==> config.mk <==
export PLATFORM = asap7
export DESIGN_NAME = accum_warp_looper_flat
export DESIGN_NICKNAME = d
export VERILOG_FILES = /design/src/rtl/accum_warp_looper_if.sv /design/src/rtl/accum_warp_looper.sv /design/src/flat_wrapper.sv
export SDC_FILE = /design/constraint.sdc
export NUM_CORES = 1
export LEC_CHECK = 0
export BUFFER_PORTS_ARGS = -buffer_cell BUFx4_ASAP7_75t_R
export CORE_MARGIN = 2
export CORE_UTILIZATION = 50
export CORNER = BC
export CTS_CLUSTER_SIZE = 20
export DETAILED_ROUTE_END_ITERATION = 6
export PLACE_DENSITY = 0.74
export SLEW_MARGIN = 20
export SYNTH_ARGS = -nofsm -noshare
export SYNTH_HDL_FRONTEND = slang
export SYNTH_SLANG_ARGS = --single-unit
==> constraint.sdc <==
# times in ps, capacitances in fF
create_clock -name i_clk -period 670 [get_ports i_clk]
set_clock_uncertainty 15 [all_clocks]
set_input_delay 134 -clock i_clk [delete_from_list [all_inputs] [get_ports i_clk]]
set_output_delay 134 -clock i_clk [all_outputs]
set_load 10 [all_outputs]
==> src/rtl/accum_warp_looper_if.sv <==
// Handshake bundle for accum_warp_looper: block descriptors in on src, warp
// points out on dst, plus the block-done pulse.
interface accum_warp_looper_if #(
  parameter int BW   = 16,
  parameter int DIM  = 2,
  parameter int IDBW = 3
);
  logic            src_rdy;
  logic            src_ack;
  logic [BW-1:0]   i_bofs     [DIM];
  logic [BW-1:0]   i_aofs_beg [DIM];
  logic [BW-1:0]   i_aofs_end [DIM];
  logic [IDBW-1:0] i_id_beg;
  logic [IDBW-1:0] i_id_end;

  logic            dst_rdy;
  logic            dst_ack;
  logic [BW-1:0]   o_bofs [DIM];
  logic [BW-1:0]   o_aofs [DIM];
  logic [IDBW-1:0] o_id_beg;
  logic [IDBW-1:0] o_id_end;
  logic            o_islast;
  logic            done_dval;

  modport slave (
    input  src_rdy, i_bofs, i_aofs_beg, i_aofs_end, i_id_beg, i_id_end, dst_ack,
    output src_ack, dst_rdy, o_bofs, o_aofs, o_id_beg, o_id_end, o_islast, done_dval
  );

  modport master (
    output src_rdy, i_bofs, i_aofs_beg, i_aofs_end, i_id_beg, i_id_end, dst_ack,
    input  src_ack, dst_rdy, o_bofs, o_aofs, o_id_beg, o_id_end, o_islast, done_dval
  );
endinterface

==> src/rtl/accum_warp_looper.sv <==
// Walks every point of a DIM-dimensional accumulation range in odometer order,
// emitting one warp descriptor per point and a done pulse per block.
module accum_warp_looper #(
  parameter int BW   = 16,
  parameter int DIM  = 2,
  parameter int IDBW = 3
) (
  input  logic                 i_clk,
  input  logic                 i_rst,
  accum_warp_looper_if.slave   bus
);

  typedef enum logic {IDLE, RUN} state_t;

  state_t          state_q, state_d;
  logic [BW-1:0]   bofs_q   [DIM];
  logic [BW-1:0]   beg_q    [DIM];
  logic [BW-1:0]   end_q    [DIM];
  logic [BW-1:0]   aofs_q   [DIM];
  logic [BW-1:0]   aofs_nxt [DIM];
  logic [IDBW-1:0] id_beg_q, id_end_q;
  logic            done_q;
  logic            empty_blk, islast, src_xfer, dst_xfer, carry;
  logic [BW:0]     sum;

  // One extra bit so an end value of 2^BW-1 never wraps during compare.
  function automatic logic [BW:0] inc1(input logic [BW-1:0] v);
    return {1'b0, v} + {{BW{1'b0}}, 1'b1};
  endfunction

  always_comb begin
    empty_blk = 1'b0;
    for (int i = 0; i < DIM; i++)
      if (bus.i_aofs_beg[i] >= bus.i_aofs_end[i]) empty_blk = 1'b1;
  end

  always_comb begin
    islast = 1'b1;
    for (int i = 0; i < DIM; i++)
      if (inc1(aofs_q[i]) != {1'b0, end_q[i]}) islast = 1'b0;
  end

  // Innermost dimension counts first; a dimension hitting its end reloads and carries outward.
  always_comb begin
    aofs_nxt = aofs_q;
    carry    = 1'b1;
    sum      = '0;
    for (int i = DIM-1; i >= 0; i--) begin
      sum = carry ? inc1(aofs_q[i]) : {1'b0, aofs_q[i]};
      if (carry && (sum == {1'b0, end_q[i]})) begin
        aofs_nxt[i] = beg_q[i];
      end else begin
        aofs_nxt[i] = sum[BW-1:0];
        carry       = 1'b0;
      end
    end
  end

  always_ff @(posedge i_clk) begin
    if (i_rst) begin
      state_q <= IDLE;
      done_q  <= 1'b0;
    end else begin
      state_q <= state_d;
      done_q  <= src_xfer && empty_blk;
    end
  end

  always_comb begin
    state_d = state_q;
    case (state_q)
      IDLE:    if (src_xfer && !empty_blk) state_d = RUN;
      RUN:     if (dst_xfer && islast)     state_d = IDLE;
      default: state_d = IDLE;
    endcase
  end

  always_comb begin
    bus.src_ack   = !i_rst && (state_q == IDLE) && bus.src_rdy;
    bus.dst_rdy   = !i_rst && (state_q == RUN);
    src_xfer      = bus.src_ack;
    dst_xfer      = bus.dst_rdy && bus.dst_ack;
    bus.done_dval = !i_rst && (done_q || (dst_xfer && islast));
    bus.o_islast  = !i_rst && islast;
  end

  always_ff @(posedge i_clk) begin
    if (i_rst) begin
      for (int i = 0; i < DIM; i++) begin
        bofs_q[i] <= '0;
        beg_q[i]  <= '0;
        end_q[i]  <= '0;
        aofs_q[i] <= '0;
      end
      id_beg_q <= '0;
      id_end_q <= '0;
    end else if (src_xfer) begin
      bofs_q   <= bus.i_bofs;
      beg_q    <= bus.i_aofs_beg;
      end_q    <= bus.i_aofs_end;
      aofs_q   <= bus.i_aofs_beg;
      id_beg_q <= bus.i_id_beg;
      id_end_q <= bus.i_id_end;
    end else if (dst_xfer && !islast) begin
      aofs_q <= aofs_nxt;
    end
  end

  assign bus.o_bofs   = bofs_q;
  assign bus.o_aofs   = aofs_q;
  assign bus.o_id_beg = id_beg_q;
  assign bus.o_id_end = id_end_q;

endmodule

==> src/flat_wrapper.sv <==
// flat-port wrapper written by rule: the top's interface ports become plain ports
module accum_warp_looper_flat 
#(
  parameter int BW   = 16,
  parameter int DIM  = 2,
  parameter int IDBW = 3
)
  (i_clk, i_rst, bus_src_rdy, bus_i_bofs, bus_i_aofs_beg, bus_i_aofs_end, bus_i_id_beg, bus_i_id_end, bus_dst_ack, bus_src_ack, bus_dst_rdy, bus_o_bofs, bus_o_aofs, bus_o_id_beg, bus_o_id_end, bus_o_islast, bus_done_dval);
  accum_warp_looper_if #(.BW(BW), .DIM(DIM), .IDBW(IDBW)) bus_i ();
  input  logic i_clk;
  input  logic i_rst;
  input wire logic [$bits(bus_i.src_rdy)-1:0] bus_src_rdy;
  input wire logic [$bits(bus_i.i_bofs)-1:0] bus_i_bofs;
  input wire logic [$bits(bus_i.i_aofs_beg)-1:0] bus_i_aofs_beg;
  input wire logic [$bits(bus_i.i_aofs_end)-1:0] bus_i_aofs_end;
  input wire logic [$bits(bus_i.i_id_beg)-1:0] bus_i_id_beg;
  input wire logic [$bits(bus_i.i_id_end)-1:0] bus_i_id_end;
  input wire logic [$bits(bus_i.dst_ack)-1:0] bus_dst_ack;
  output wire logic [$bits(bus_i.src_ack)-1:0] bus_src_ack;
  output wire logic [$bits(bus_i.dst_rdy)-1:0] bus_dst_rdy;
  output wire logic [$bits(bus_i.o_bofs)-1:0] bus_o_bofs;
  output wire logic [$bits(bus_i.o_aofs)-1:0] bus_o_aofs;
  output wire logic [$bits(bus_i.o_id_beg)-1:0] bus_o_id_beg;
  output wire logic [$bits(bus_i.o_id_end)-1:0] bus_o_id_end;
  output wire logic [$bits(bus_i.o_islast)-1:0] bus_o_islast;
  output wire logic [$bits(bus_i.done_dval)-1:0] bus_done_dval;
  assign bus_i.src_rdy = bus_src_rdy;
  assign bus_i.i_bofs = {>>{bus_i_bofs}};
  assign bus_i.i_aofs_beg = {>>{bus_i_aofs_beg}};
  assign bus_i.i_aofs_end = {>>{bus_i_aofs_end}};
  assign bus_i.i_id_beg = bus_i_id_beg;
  assign bus_i.i_id_end = bus_i_id_end;
  assign bus_i.dst_ack = bus_dst_ack;
  assign bus_src_ack = bus_i.src_ack;
  assign bus_dst_rdy = bus_i.dst_rdy;
  assign bus_o_bofs = {>>{bus_i.o_bofs}};
  assign bus_o_aofs = {>>{bus_i.o_aofs}};
  assign bus_o_id_beg = bus_i.o_id_beg;
  assign bus_o_id_end = bus_i.o_id_end;
  assign bus_o_islast = bus_i.o_islast;
  assign bus_done_dval = bus_i.done_dval;
  accum_warp_looper #(.BW(BW), .DIM(DIM), .IDBW(IDBW)) u_core (.i_clk(i_clk), .i_rst(i_rst), .bus(bus_i));
endmodule
Word-level counts from Yosys, hierarchy flattened
Cells that the tools add are included.
- register bits: 136
- word-level logic and storage cells: 50
- input port bits: 106
- bitwise gates (word level): 1
- magnitude comparators: 2
- reduce and logical (&&, ||, !) cells: 16
- muxes and demuxes: 13
- add/subtract/negate cells: 2
- equality and inequality tests: 4
- operators with widths (kind ; number):
    32-bit two-way mux ; 2
    16-bit by 1-bit adder with 17-bit output, second input constant ; 2
    17-bit by 16-bit == test with 1-bit output ; 2
    17-bit by 16-bit inequality test with 1-bit output ; 2
    16-bit greater-or-equal comparator ; 2
    16-bit two-way mux ; 2
    17-bit two-way mux ; 1
    1-bit logical AND ; 11
    1-bit two-way mux ; 7
    1-bit logical NOT ; 3
    1-bit one-hot mux with 2 select lines ; 1
    2-bit nonzero test ; 1
    1-bit logical OR ; 1
    1-bit inverter ; 1

Logic depth before layout (Yosys ltp)
Gate-level depths: netlist (run 1).
- depth after elaboration: 9
- mapped depth: 15
- gate-level depth less buffers: 11

Worst setup path after synthesis (run 1)
OpenSTA, ideal clock, no wires.
- path kind: reg-to-output
- from: register u_core.aofs_q (netlist bit u_core.bus.o_aofs[18])
- to: output port bus_done_dval
- arrival: 310.2 ps
- stages on the path, launching flop included: 13
- slack: 210.8 ps
- cells stage by stage: DFFHQNx1 -> BUFx2 -> OR5x1 -> BUFx2 -> OR4x1 -> BUFx3 -> OR3x1 -> XNOR2x2 -> AND4x1 -> AND5x1 -> NAND2x1 -> OR2x2 -> AOI21x1
- longest elaborated chain between the ends: 7
- ends and longest elaborated chain (item ; line ; RTL):
    start, declared ; accum_warp_looper.sv:19 ; logic [BW-1:0] aofs_q [DIM];
    start signal, assigned ; accum_warp_looper.sv:101 ; aofs_q <= bus.i_aofs_beg;
    start signal, assigned ; accum_warp_looper.sv:105 ; aofs_q <= aofs_nxt;
    16-bit by 1-bit adder with 17-bit output ; accum_warp_looper.sv:28 ; return {1'b0, v} + {{BW{1'b0}}, 1'b1};
    17-bit by 16-bit inequality test with 1-bit output ; accum_warp_looper.sv:40 ; if (inc1(aofs_q[i]) != {1'b0, end_q[i]}) islast = 1'b0;
    1-bit two-way mux (2 in a row) ; accum_warp_looper.sv:40 ;
    1-bit logical AND ; accum_warp_looper.sv:83 ; bus.done_dval = !i_rst && (done_q || (dst_xfer && islast));
    1-bit logical OR ; accum_warp_looper.sv:83 ;
    1-bit logical AND ; accum_warp_looper.sv:83 ;
    end, declared ; flat_wrapper.sv:26 ; output wire logic [$bits(bus_i.done_dval)-1:0] bus_done_dval;
Every way passes these cells.

Worst setup path in the final report (run 1)
- from: register u_core.aofs_q (netlist bit u_core.bus.o_aofs[19])
- to: output port bus_done_dval
Same word-level chain as after synthesis.

==> results of run 1 <==
registers in the layout, indices dropped and copies added (netlist names):
signal and count:
u_core.state_q 1, u_core.bus.o_id_end 3, u_core.bus.o_aofs 32, u_core.done_q 1, u_core.bus.o_bofs 32, u_core.end_q 32
u_core.bus.o_id_beg 3, u_core.beg_q 16
stage by stage:
stage | worst slack, ps | instances
floorplan | 210.8 | 1001
global placement | 174.9 | 1228
detailed placement | 173.3 | 1228
CTS | 103.5 | 1260
global route | 91.61 | 1260
finish | 101.0 | 1260
cell families (layout without fill, tap and decap cells):
group / after synthesis / count (layout) / share of synthesized area, %
xor+xnor: 69 / 69 / 9.130
buf+inv: 194 / 339 / 8.962
simple gates: 342 / 342 / 26.41
flops: 120 / 120 / 28.76
compound gates: 259 / 259 / 24.91
fa+ha+maj: 17 / 17 / 1.833
tightest hold or removal path, stage by stage (launching register included):
cell and delay [ps]:
DFFHQNx1 37, OA21x2 17, NOR2x1 6
final timing paths:
path / start / endpoint / cells after the start
max: u_core.bus.o_aofs[19]$_SDFFE_PP0P_ / bus_done_dval / 10
min: u_core.beg_q[15]$_SDFFE_PP0P_ / u_core.beg_q[15]$_SDFFE_PP0P_ / 2
max reg2reg: u_core.bus.o_aofs[1]$_SDFFE_PP0P_ / u_core.bus.o_aofs[26]$_SDFFE_PP0P_ / 11
min reg2reg: u_core.beg_q[15]$_SDFFE_PP0P_ / u_core.beg_q[15]$_SDFFE_PP0P_ / 2
routing by layer:
metal  vias up  global-route usage (%)
M1        3711                       -
M2        5201                   22.31
M3         784                   17.64
M4         129                   7.061
M5           2                   3.203
M6           0                       0
M7           -                       0
power by group through the flow:
stage / clock, mW / combinational, mW / sequential (mW)
2_1_floorplan: 0 / 0.235 / 0.321
3_3_place_gp: 0 / 0.289 / 0.330
3_5_place_dp: 0 / 0.290 / 0.330
4_1_cts: 0.340 / 0.291 / 0.323
5_1_grt: 0.349 / 0.301 / 0.324
6_report: 0.338 / 0.291 / 0.323
placed cells by master (no fill, tap or decap), types with 31 or more instances in the layout:
cell and n:
OR2x2 66, NOR2x1 44, DFFHQNx1 120, AO21x1 50, OR3x1 36, XNOR2x2 43
BUFx4 180, AND3x1 31, OA211x2 94, NAND2x1 81, OA21x2 43, INVx1 123
final cells by class:
| type | instances | area, um2 | area share, % |
|---|---|---|---|
| Clock inverter | 11 | 1.181 | 0.8200 |
| Tap cell | 114 | 3.324 | 2.308 |
| Timing Repair Buffer | 184 | 18.71 | 12.99 |
| Sequential cell | 120 | 34.99 | 24.30 |
| Multi-Input combinational cell | 687 | 75.85 | 52.66 |
| Clock buffer | 21 | 4.593 | 3.189 |
| Inverter | 123 | 5.380 | 3.736 |
==> results.json, run 1 <==
{
  "status": "completed",
  "hold_ws_ps": 33.16,
  "grt_use_total_pct": 10.15,
  "dieWidth_um": 19.60,
  "die_h_um": 19.60,
  "cts_sinks": 120,
  "core-area_um2": 238.5,
  "cp_top_family": "simple AND/OR/NAND/NOR gates",
  "final_util_pct": 60.38,
  "dpl_cell_area_um2": 138.2,
  "start_kind": "flop",
  "worstMarginPinSlew_ps": 162.4,
  "hold_viol": 0,
  "top_layer": "M6",
  "grt_overflow_total": 0,
  "cp_num_buf_inv": 1,
  "synth_area_leaders": "DFFHQNx1 29%, OA211x2 9.0%, NAND2x1 5.9%",
  "synth_area_um2": 121.7,
  "m3_length_mm": 1.407,
  "firstDrtPassIters": 4,
  "synthTopCellsByCount": "123 x INVx1, 120 x DFFHQNx1, 94 x OA211x2",
  "drtIter0Drc": 236,
  "wl_per_cell_um": 2.629,
  "fill_cells": 1303,
  "tritoncts": "built",
  "crit_chain": "OR5x1 -> OR4x1 -> NOR2x1 -> XOR2x2 -> OA211x2 -> AND5x1 -> NAND2x1 -> OR2x2 -> AOI21x1 -> BUFx4",
  "post-synth-top-count-cell": "INVx1",
  "yosysWarnings": 1,
  "cp.required_ps": 521,
  "internal_power_mw": 0.6445,
  "post-cts-setup-buffer-count": 0,
  "cp-end-kind": "output pin",
  "antenna_cells": 0,
  "synth_top_flop_cell": "DFFHQNx1",
  "routabilityCongestion": 0.6205,
  "numPortBuffers": 179,
  "grt_pass1_vias": 8716,
  "period_minus_slack_ps": 569.0,
  "ys_ff_latch": 120,
  "post-route-period-util_pct": 84.93,
  "finalSetupViolCount": 0,
  "layout-drive-gt1-share_pct": 48.52,
  "clkPwrFrac_pct": 35.5,
  "leakage_nw": 97.45,
  "start_util_pct": 51.02,
  "via_per_inst": 7.799,
  "finalMaxSlewViolations": 0,
  "synth.distinct_cells": 47,
  "clockBufferDepth": 2,
  "syn_to_final_growth_pct": 18.36,
  "clockRootBuffer": "BUFx4",
  "combPwrFrac_pct": 30.6,
  "vdd_drop_max_v": 0.002347,
  "max_stage_delay_ps": 62,
  "powerDensity_nw_per_um2": 6615,
  "vias": 9827,
  "fin_tns_setup_ps": 0,
  "grt_pass1_wl_mm": 4.974,
  "slew-limit-headroom_pct": 49.24,
  "synthesis.nets": 1107,
  "io_pins": 180,
  "cp_max_fo": 11,
  "power_mw": 0.9527,
  "htree_levels": 4,
  "synthArstFlopShare_pct": 0,
  "rsz0062_at_grt": "no",
  "design_area_um2": 144.0,
  "p_sw_share_pct": 32.33,
  "max_freq_mhz": 1757,
  "worstSkewPairLatency_ps": 63,
  "seqPwrFrac_pct": 33.9,
  "path_clk_slew_ps": 12,
  "drtAntennaViolNets": 0,
  "dr_wl_m4_um": 579,
  "wl_m2_mm": 1.175,
  "die-area_um2": 384.2,
  "p_sw_mw": 0.3080,
  "maxCapViolations": 0,
  "seq_area_frac_synth_pct": 28.76,
  "synth_cells": 1001,
  "crit_type": "flop to output pin",
  "synth_top_area_share_pct": 28.76,
  "cts-hold-fix-buffers": 0,
  "reg2reg_slack_ps": 173,
  "worstHoldPathType": "flop to flop",
  "numCtsBuffers": 17,
  "drc": 0,
  "synth_area_per_cell_um2": 0.1216,
  "grt_max_degree": 88,
  "arrival_ps": 420,
  "rows": 57,
  "critical_path.slowest_cell": "DFFHQNx1",
  "dp_hpwl_mm": 2.525,
  "post_cts_resized": 0,
  "fin_nets": 1239,
  "wl_mm": 3.312,
  "yosysTopAreaCell": "DFFHQNx1"
}
(Power assumes the default switching activity.)
==> inputs of run 2 (changes only) <==
==> constraint.sdc (replaced) <==
# times in ps, capacitances in fF
create_clock -name i_clk -period 550 [get_ports i_clk]
set_clock_uncertainty 15 [all_clocks]
set_input_delay 110 -clock i_clk [delete_from_list [all_inputs] [get_ports i_clk]]
set_output_delay 110 -clock i_clk [all_outputs]
set_load 10 [all_outputs]
==> run 2 against run 1 <==
  * Final area rose by 1.4%
  * Cell count rose by 0.32%
  * Sequential share of layout area fell by 0.33 points
  * Worst setup slack got worse by 91 ps
  * Via count rose by 0.64%
  * Worst hold slack barely moved
  * Wire length rose by 1.2%
  * Sequential power rose by 22%
  * Total power rose by 29%
  * Largest cell class unchanged
==> results.json, run 2 (same netlist as run 1, synthesis figures left out) <==
{
  "status": "completed",
  "die-area_um2": 384.2,
  "vdd_drop_max_v": 0.003776,
  "multi_input_area_um2": 75.86,
  "start_util_pct": 51.02,
  "drc": 0,
  "numPortBuffers": 179,
  "numCtsBuffers": 17,
  "maxCapViolations": 0,
  "worstSkewPairLatency_ps": 63,
  "worstMarginPinSlew_ps": 195.5,
  "via_per_inst": 7.824,
  "path_clk_slew_ps": 12,
  "tritoncts": "built",
  "grt_pass1_vias": 8638,
  "clockRootBuffer": "BUFx4",
  "dp_hpwl_mm": 2.543,
  "worstHoldPathType": "flop to flop",
  "core-area_um2": 238.5,
  "die_h_um": 19.60,
  "htree_levels": 4,
  "finalSetupViolCount": 0,
  "layout_commonest_cell": "BUFx4",
  "hold_viol": 0,
  "syn_to_final_growth_pct": 20.03,
  "finalMaxSlewViolations": 0,
  "fill_cells": 1254,
  "grt_util_m4_pct": 6.115,
  "post-route-period-util_pct": 98.12,
  "rsz0062_at_grt": "no",
  "arrival_ps": 415,
  "grt.m2_usage_pct": 23.04,
  "antenna_cells": 0,
  "cts_sinks": 120,
  "wl_per_cell_um": 2.652,
  "leakage_nw": 99.17,
  "fin_nets": 1243,
  "firstDrtPassIters": 4,
  "vias": 9890,
  "crit_type": "flop to output pin",
  "grt_pass1_wl_mm": 4.969,
  "rows": 57,
  "drtIter0Drc": 278,
  "grt.m3_usage_pct": 17.96,
  "fin_tns_setup_ps": 0,
  "grt_use_total_pct": 10.18,
  "busiest_layer": "M2",
  "regArea_um2": 35.01,
  "power_mw": 1.232,
  "routabilityCongestion": 0.6182,
  "layout-drive-gt1-share_pct": 48.87,
  "cp_max_fo": 11,
  "drtAntennaViolNets": 0,
  "io_pins": 180,
  "final_cell_mix": "180 x BUFx4, 123 x INVx1, 119 x DFFHQNx1",
  "dieWidth_um": 19.60,
  "cp-end-kind": "output pin",
  "start_kind": "flop",
  "grt_max_degree": 87,
  "final_util_pct": 61.24,
  "cp.required_ps": 425,
  "hold_ws_ps": 33.14,
  "clockBufferDepth": 2,
  "slew-limit-headroom_pct": 38.89,
  "wl_mm": 3.352,
  "powerDensity_nw_per_um2": 8435,
  "period_minus_slack_ps": 539.7,
  "max_freq_mhz": 1853,
  "grt_overflow_total": 0,
  "post-cts-setup-buffer-count": 0
}
==> run 2: changes by cell type in the layout (fill, tap and decap cells not counted), sizes merged <==
cell     change
BUF          +6
CKINVDC      +3
INV          -5
==> run 2: power by group <==
group | internal (mW) | leakage [nW] | switching [mW]
clock | 0.308 | 6.32 | 0.174
sequential | 0.364 | 19.4 | 0.0285
combinational | 0.173 | 73.4 | 0.184
==> run 2: stage by stage <==
step | area [um2] | setup slack, ps | cells
after floorplan | 121.7 | 114.8 | 1001
after global placement | 138.6 | 78.79 | 1232
after detailed placement | 138.6 | 76.17 | 1232
after CTS | 146.0 | 9.643 | 1264
after global routing | 146.1 | 2.002 | 1264
final | 146.1 | 10.33 | 1264
==> run 2: path summary, 6_finish.rpt <==
path,start,end,slack (ps),depth (start not counted)
hold reg to reg,u_core.beg_q[15]$_SDFFE_PP0P_,u_core.beg_q[15]$_SDFFE_PP0P_,33,2
setup / recovery,u_core.bus.o_aofs[19]$_SDFFE_PP0P_,bus_done_dval,10,10
hold / removal,u_core.beg_q[15]$_SDFFE_PP0P_,u_core.beg_q[15]$_SDFFE_PP0P_,33,2
setup reg to reg,u_core.bus.o_aofs[19]$_SDFFE_PP0P_,u_core.bus.o_aofs[24]$_SDFFE_PP0P_,69,11
==> run 2: worst max-delay path: stages, from the launching register on <==
cell and delay [ps]:
DFFHQNx2 59, OR5x1 54, OR4x1 52, NOR2x1 30, XOR2x2 30, OA211x2 19
AND5x1 35, NAND2x1 11, OR2x2 20, AOI21x1 9, BUFx4 29
==> run 2: what timing repair did <==
| action | 4_1_cts | 5_1_grt |
|---|---|---|
| setup endpoints to repair | 0 | 1 |
| hold buffers | 0 | 0 |
| endpoints found under the hold margin | 0 | 0 |
| gates resized for setup | 0 | 2 |
==> run 2: layout make-up <==
cell class | count | share of cell area (%)
Sequential cell | 120 | 23.97
Clock buffer | 23 | 3.853
Inverter | 123 | 3.683
Clock inverter | 9 | 1.238
Timing Repair Buffer | 188 | 13.05
Multi-Input combinational cell | 687 | 51.94
Tap cell | 114 | 2.276
==> run 2: layer usage <==
| metal | wire length [um] | part of all wire, % |
|---|---|---|
| M4 | 551 | 16 |
| M3 | 1425 | 43 |
| M2 | 1216 | 36 |
| M7 | 0 | 0 |
| M5 | 159 | 4.7 |
| M6 | 0 | 0 |
==> inputs of run 3 (changes only) <==
--- a/config.mk
+++ b/config.mk
@@ -6,6 +6,7 @@
 export NUM_CORES = 1
 export LEC_CHECK = 0
 export BUFFER_PORTS_ARGS = -buffer_cell BUFx4_ASAP7_75t_R
+export CORE_ASPECT_RATIO = 1.75
 export CORE_MARGIN = 2
 export CORE_UTILIZATION = 50
 export CORNER = BC
==> run 3 against run 2 <==
  * First-iteration DRC count fell by 28%
  * Highest routed layer unchanged
  * Final area is 0.31% higher
  * Critical endpoint unchanged
  * Register-to-register slack better by 21 ps
  * Sequential share of layout area fell by 0.074 points
  * Clock-buffer cell count down 2
  * Clock power is 12% lower
  * Non-clock buffer count grew 4
  * Wire length up 2.4%
  * Largest power group unchanged
==> results.json, run 3 (same netlist as run 1, synthesis figures left out) <==
{
  "die-area_um2": 389.1,
  "fill_cells": 1343,
  "place_inst": 1268,
  "fin_cells": 1304,
  "vias": 9719,
  "finalSetupViolCount": 0,
  "cts_sinks": 120,
  "die_h_um": 24.64,
  "multi_input_area_um2": 75.87,
  "firstDrtPassIters": 4,
  "start_util_pct": 51.28,
  "clockBufferDepth": 2,
  "worstSkewPairLatency_ps": 65,
  "dieWidth_um": 15.79,
  "status": "completed",
  "worstMarginPinSlew_ps": 214.3,
  "core-area_um2": 237.3,
  "period_minus_slack_ps": 537.8,
  "syn_to_final_growth_pct": 20.40,
  "hold_ws_ps": 32.93,
  "cp.required_ps": 425,
  "dp_hpwl_mm": 2.671,
  "top_layer": "M5",
  "hold_viol": 0,
  "cts-hold-fix-buffers": 0,
  "final_util_pct": 61.75,
  "rows": 75,
  "rsz0062_at_grt": "no",
  "post-route-period-util_pct": 97.78,
  "m3_length_mm": 1.837,
  "worstHoldPathType": "flop to flop",
  "vdd_drop_max_v": 0.002942,
  "layout_commonest_cell": "BUFx4",
  "crit_type": "flop to output pin",
  "fin_nets": 1247,
  "wl_mm": 3.434,
  "leakage_nw": 99.01,
  "fin_tns_setup_ps": 0,
  "grt_use_total_pct": 10.47,
  "cp_max_fo": 11,
  "drtAntennaViolNets": 0,
  "numCtsBuffers": 17,
  "maxCapViolations": 0,
  "max_freq_mhz": 1860,
  "clockRootBuffer": "BUFx4",
  "start_kind": "flop",
  "arrival_ps": 413,
  "final_cell_mix": "180 x BUFx4, 123 x INVx1, 119 x DFFHQNx1",
  "layout-drive-gt1-share_pct": 49.13,
  "grt_pass1_wl_mm": 5.037,
  "drc": 0,
  "grt_overflow_total": 0,
  "grt_max_degree": 87,
  "regArea_um2": 35.01,
  "tritoncts": "built",
  "numPortBuffers": 179,
  "slew-limit-headroom_pct": 33.02,
  "routabilityCongestion": 0.6449,
  "via_per_inst": 7.453,
  "wl_m2_mm": 1.016,
  "dr_wl_m4_um": 344,
  "grt_pass1_vias": 9044,
  "htree_levels": 4,
  "powerDensity_nw_per_um2": 8025,
  "finalMaxSlewViolations": 0,
  "cp-end-kind": "output pin",
  "antenna_cells": 0,
  "io_pins": 180,
  "path_clk_slew_ps": 12,
  "drtIter0Drc": 199,
  "wl_per_cell_um": 2.633
}
-- run 3: area by class of cell --
cell class              instances  area share [%]
clock buffers                  21           3.135
clock inverters                11           1.244
inverters                     123           3.672
multi-input cells             687           51.79
flip-flops and latches        120           23.89
well taps                     150           2.985
repair buffers                192           13.28
-- run 3: metrics by stage --
| stage | instance area, um2 | power [mW] | setup WS [ps] |
|---|---|---|---|
| after floorplan | 121.7 | 0.6778 | 114.8 |
| after global placement | 139.7 | 0.7566 | 79.94 |
| after detailed placement | 139.7 | 0.7579 | 75.47 |
| after CTS | 146.1 | 1.178 | 5.523 |
| after global routing | 146.5 | 1.203 | 0.2214 |
| final | 146.5 | 1.176 | 12.23 |
-- run 3: worst paths after layout --
check,from,endpoint,slack (ps),cells after the start
min,u_core.beg_q[12]$_SDFFE_PP0P_,u_core.beg_q[12]$_SDFFE_PP0P_,33,2
max reg2reg,u_core.bus.o_aofs[19]$_SDFFE_PP0P_,u_core.bus.o_aofs[24]$_SDFFE_PP0P_,90,12
min reg2reg,u_core.beg_q[12]$_SDFFE_PP0P_,u_core.beg_q[12]$_SDFFE_PP0P_,33,2
max,u_core.bus.o_aofs[19]$_SDFFE_PP0P_,bus_done_dval,12,11
-- run 3: critical path, stage by stage, from the launching register on --
cell      delay, ps
DFFHQNx1         34
BUFx3            22
OR5x2            51
OR4x1            51
NOR2x1           31
XOR2x2           30
OA211x2          19
AND5x1           36
NAND2x1          10
OR2x2            19
AOI21x1           9
BUFx4            29
-- run 3: where the power goes --
group / switching, mW / internal, mW
Clock: 0.171 / 0.254
Sequential: 0.0272 / 0.364
Combinational: 0.186 / 0.174
-- run 3: what timing repair did --
action / CTS / global route
endpoints found under the setup margin: 0 / 1
resized for setup: 0 / 3
setup buffers: 0 / 4
-- run 3: per-layer routing --
layer / GRT usage, % / vias to the layer above
M1: - / 3726
M2: 18.30 / 5194
M3: 23.45 / 638
M4: 4.012 / 161
M5: 4.876 / 0
M6: 0 / 0
M7: 0 / -
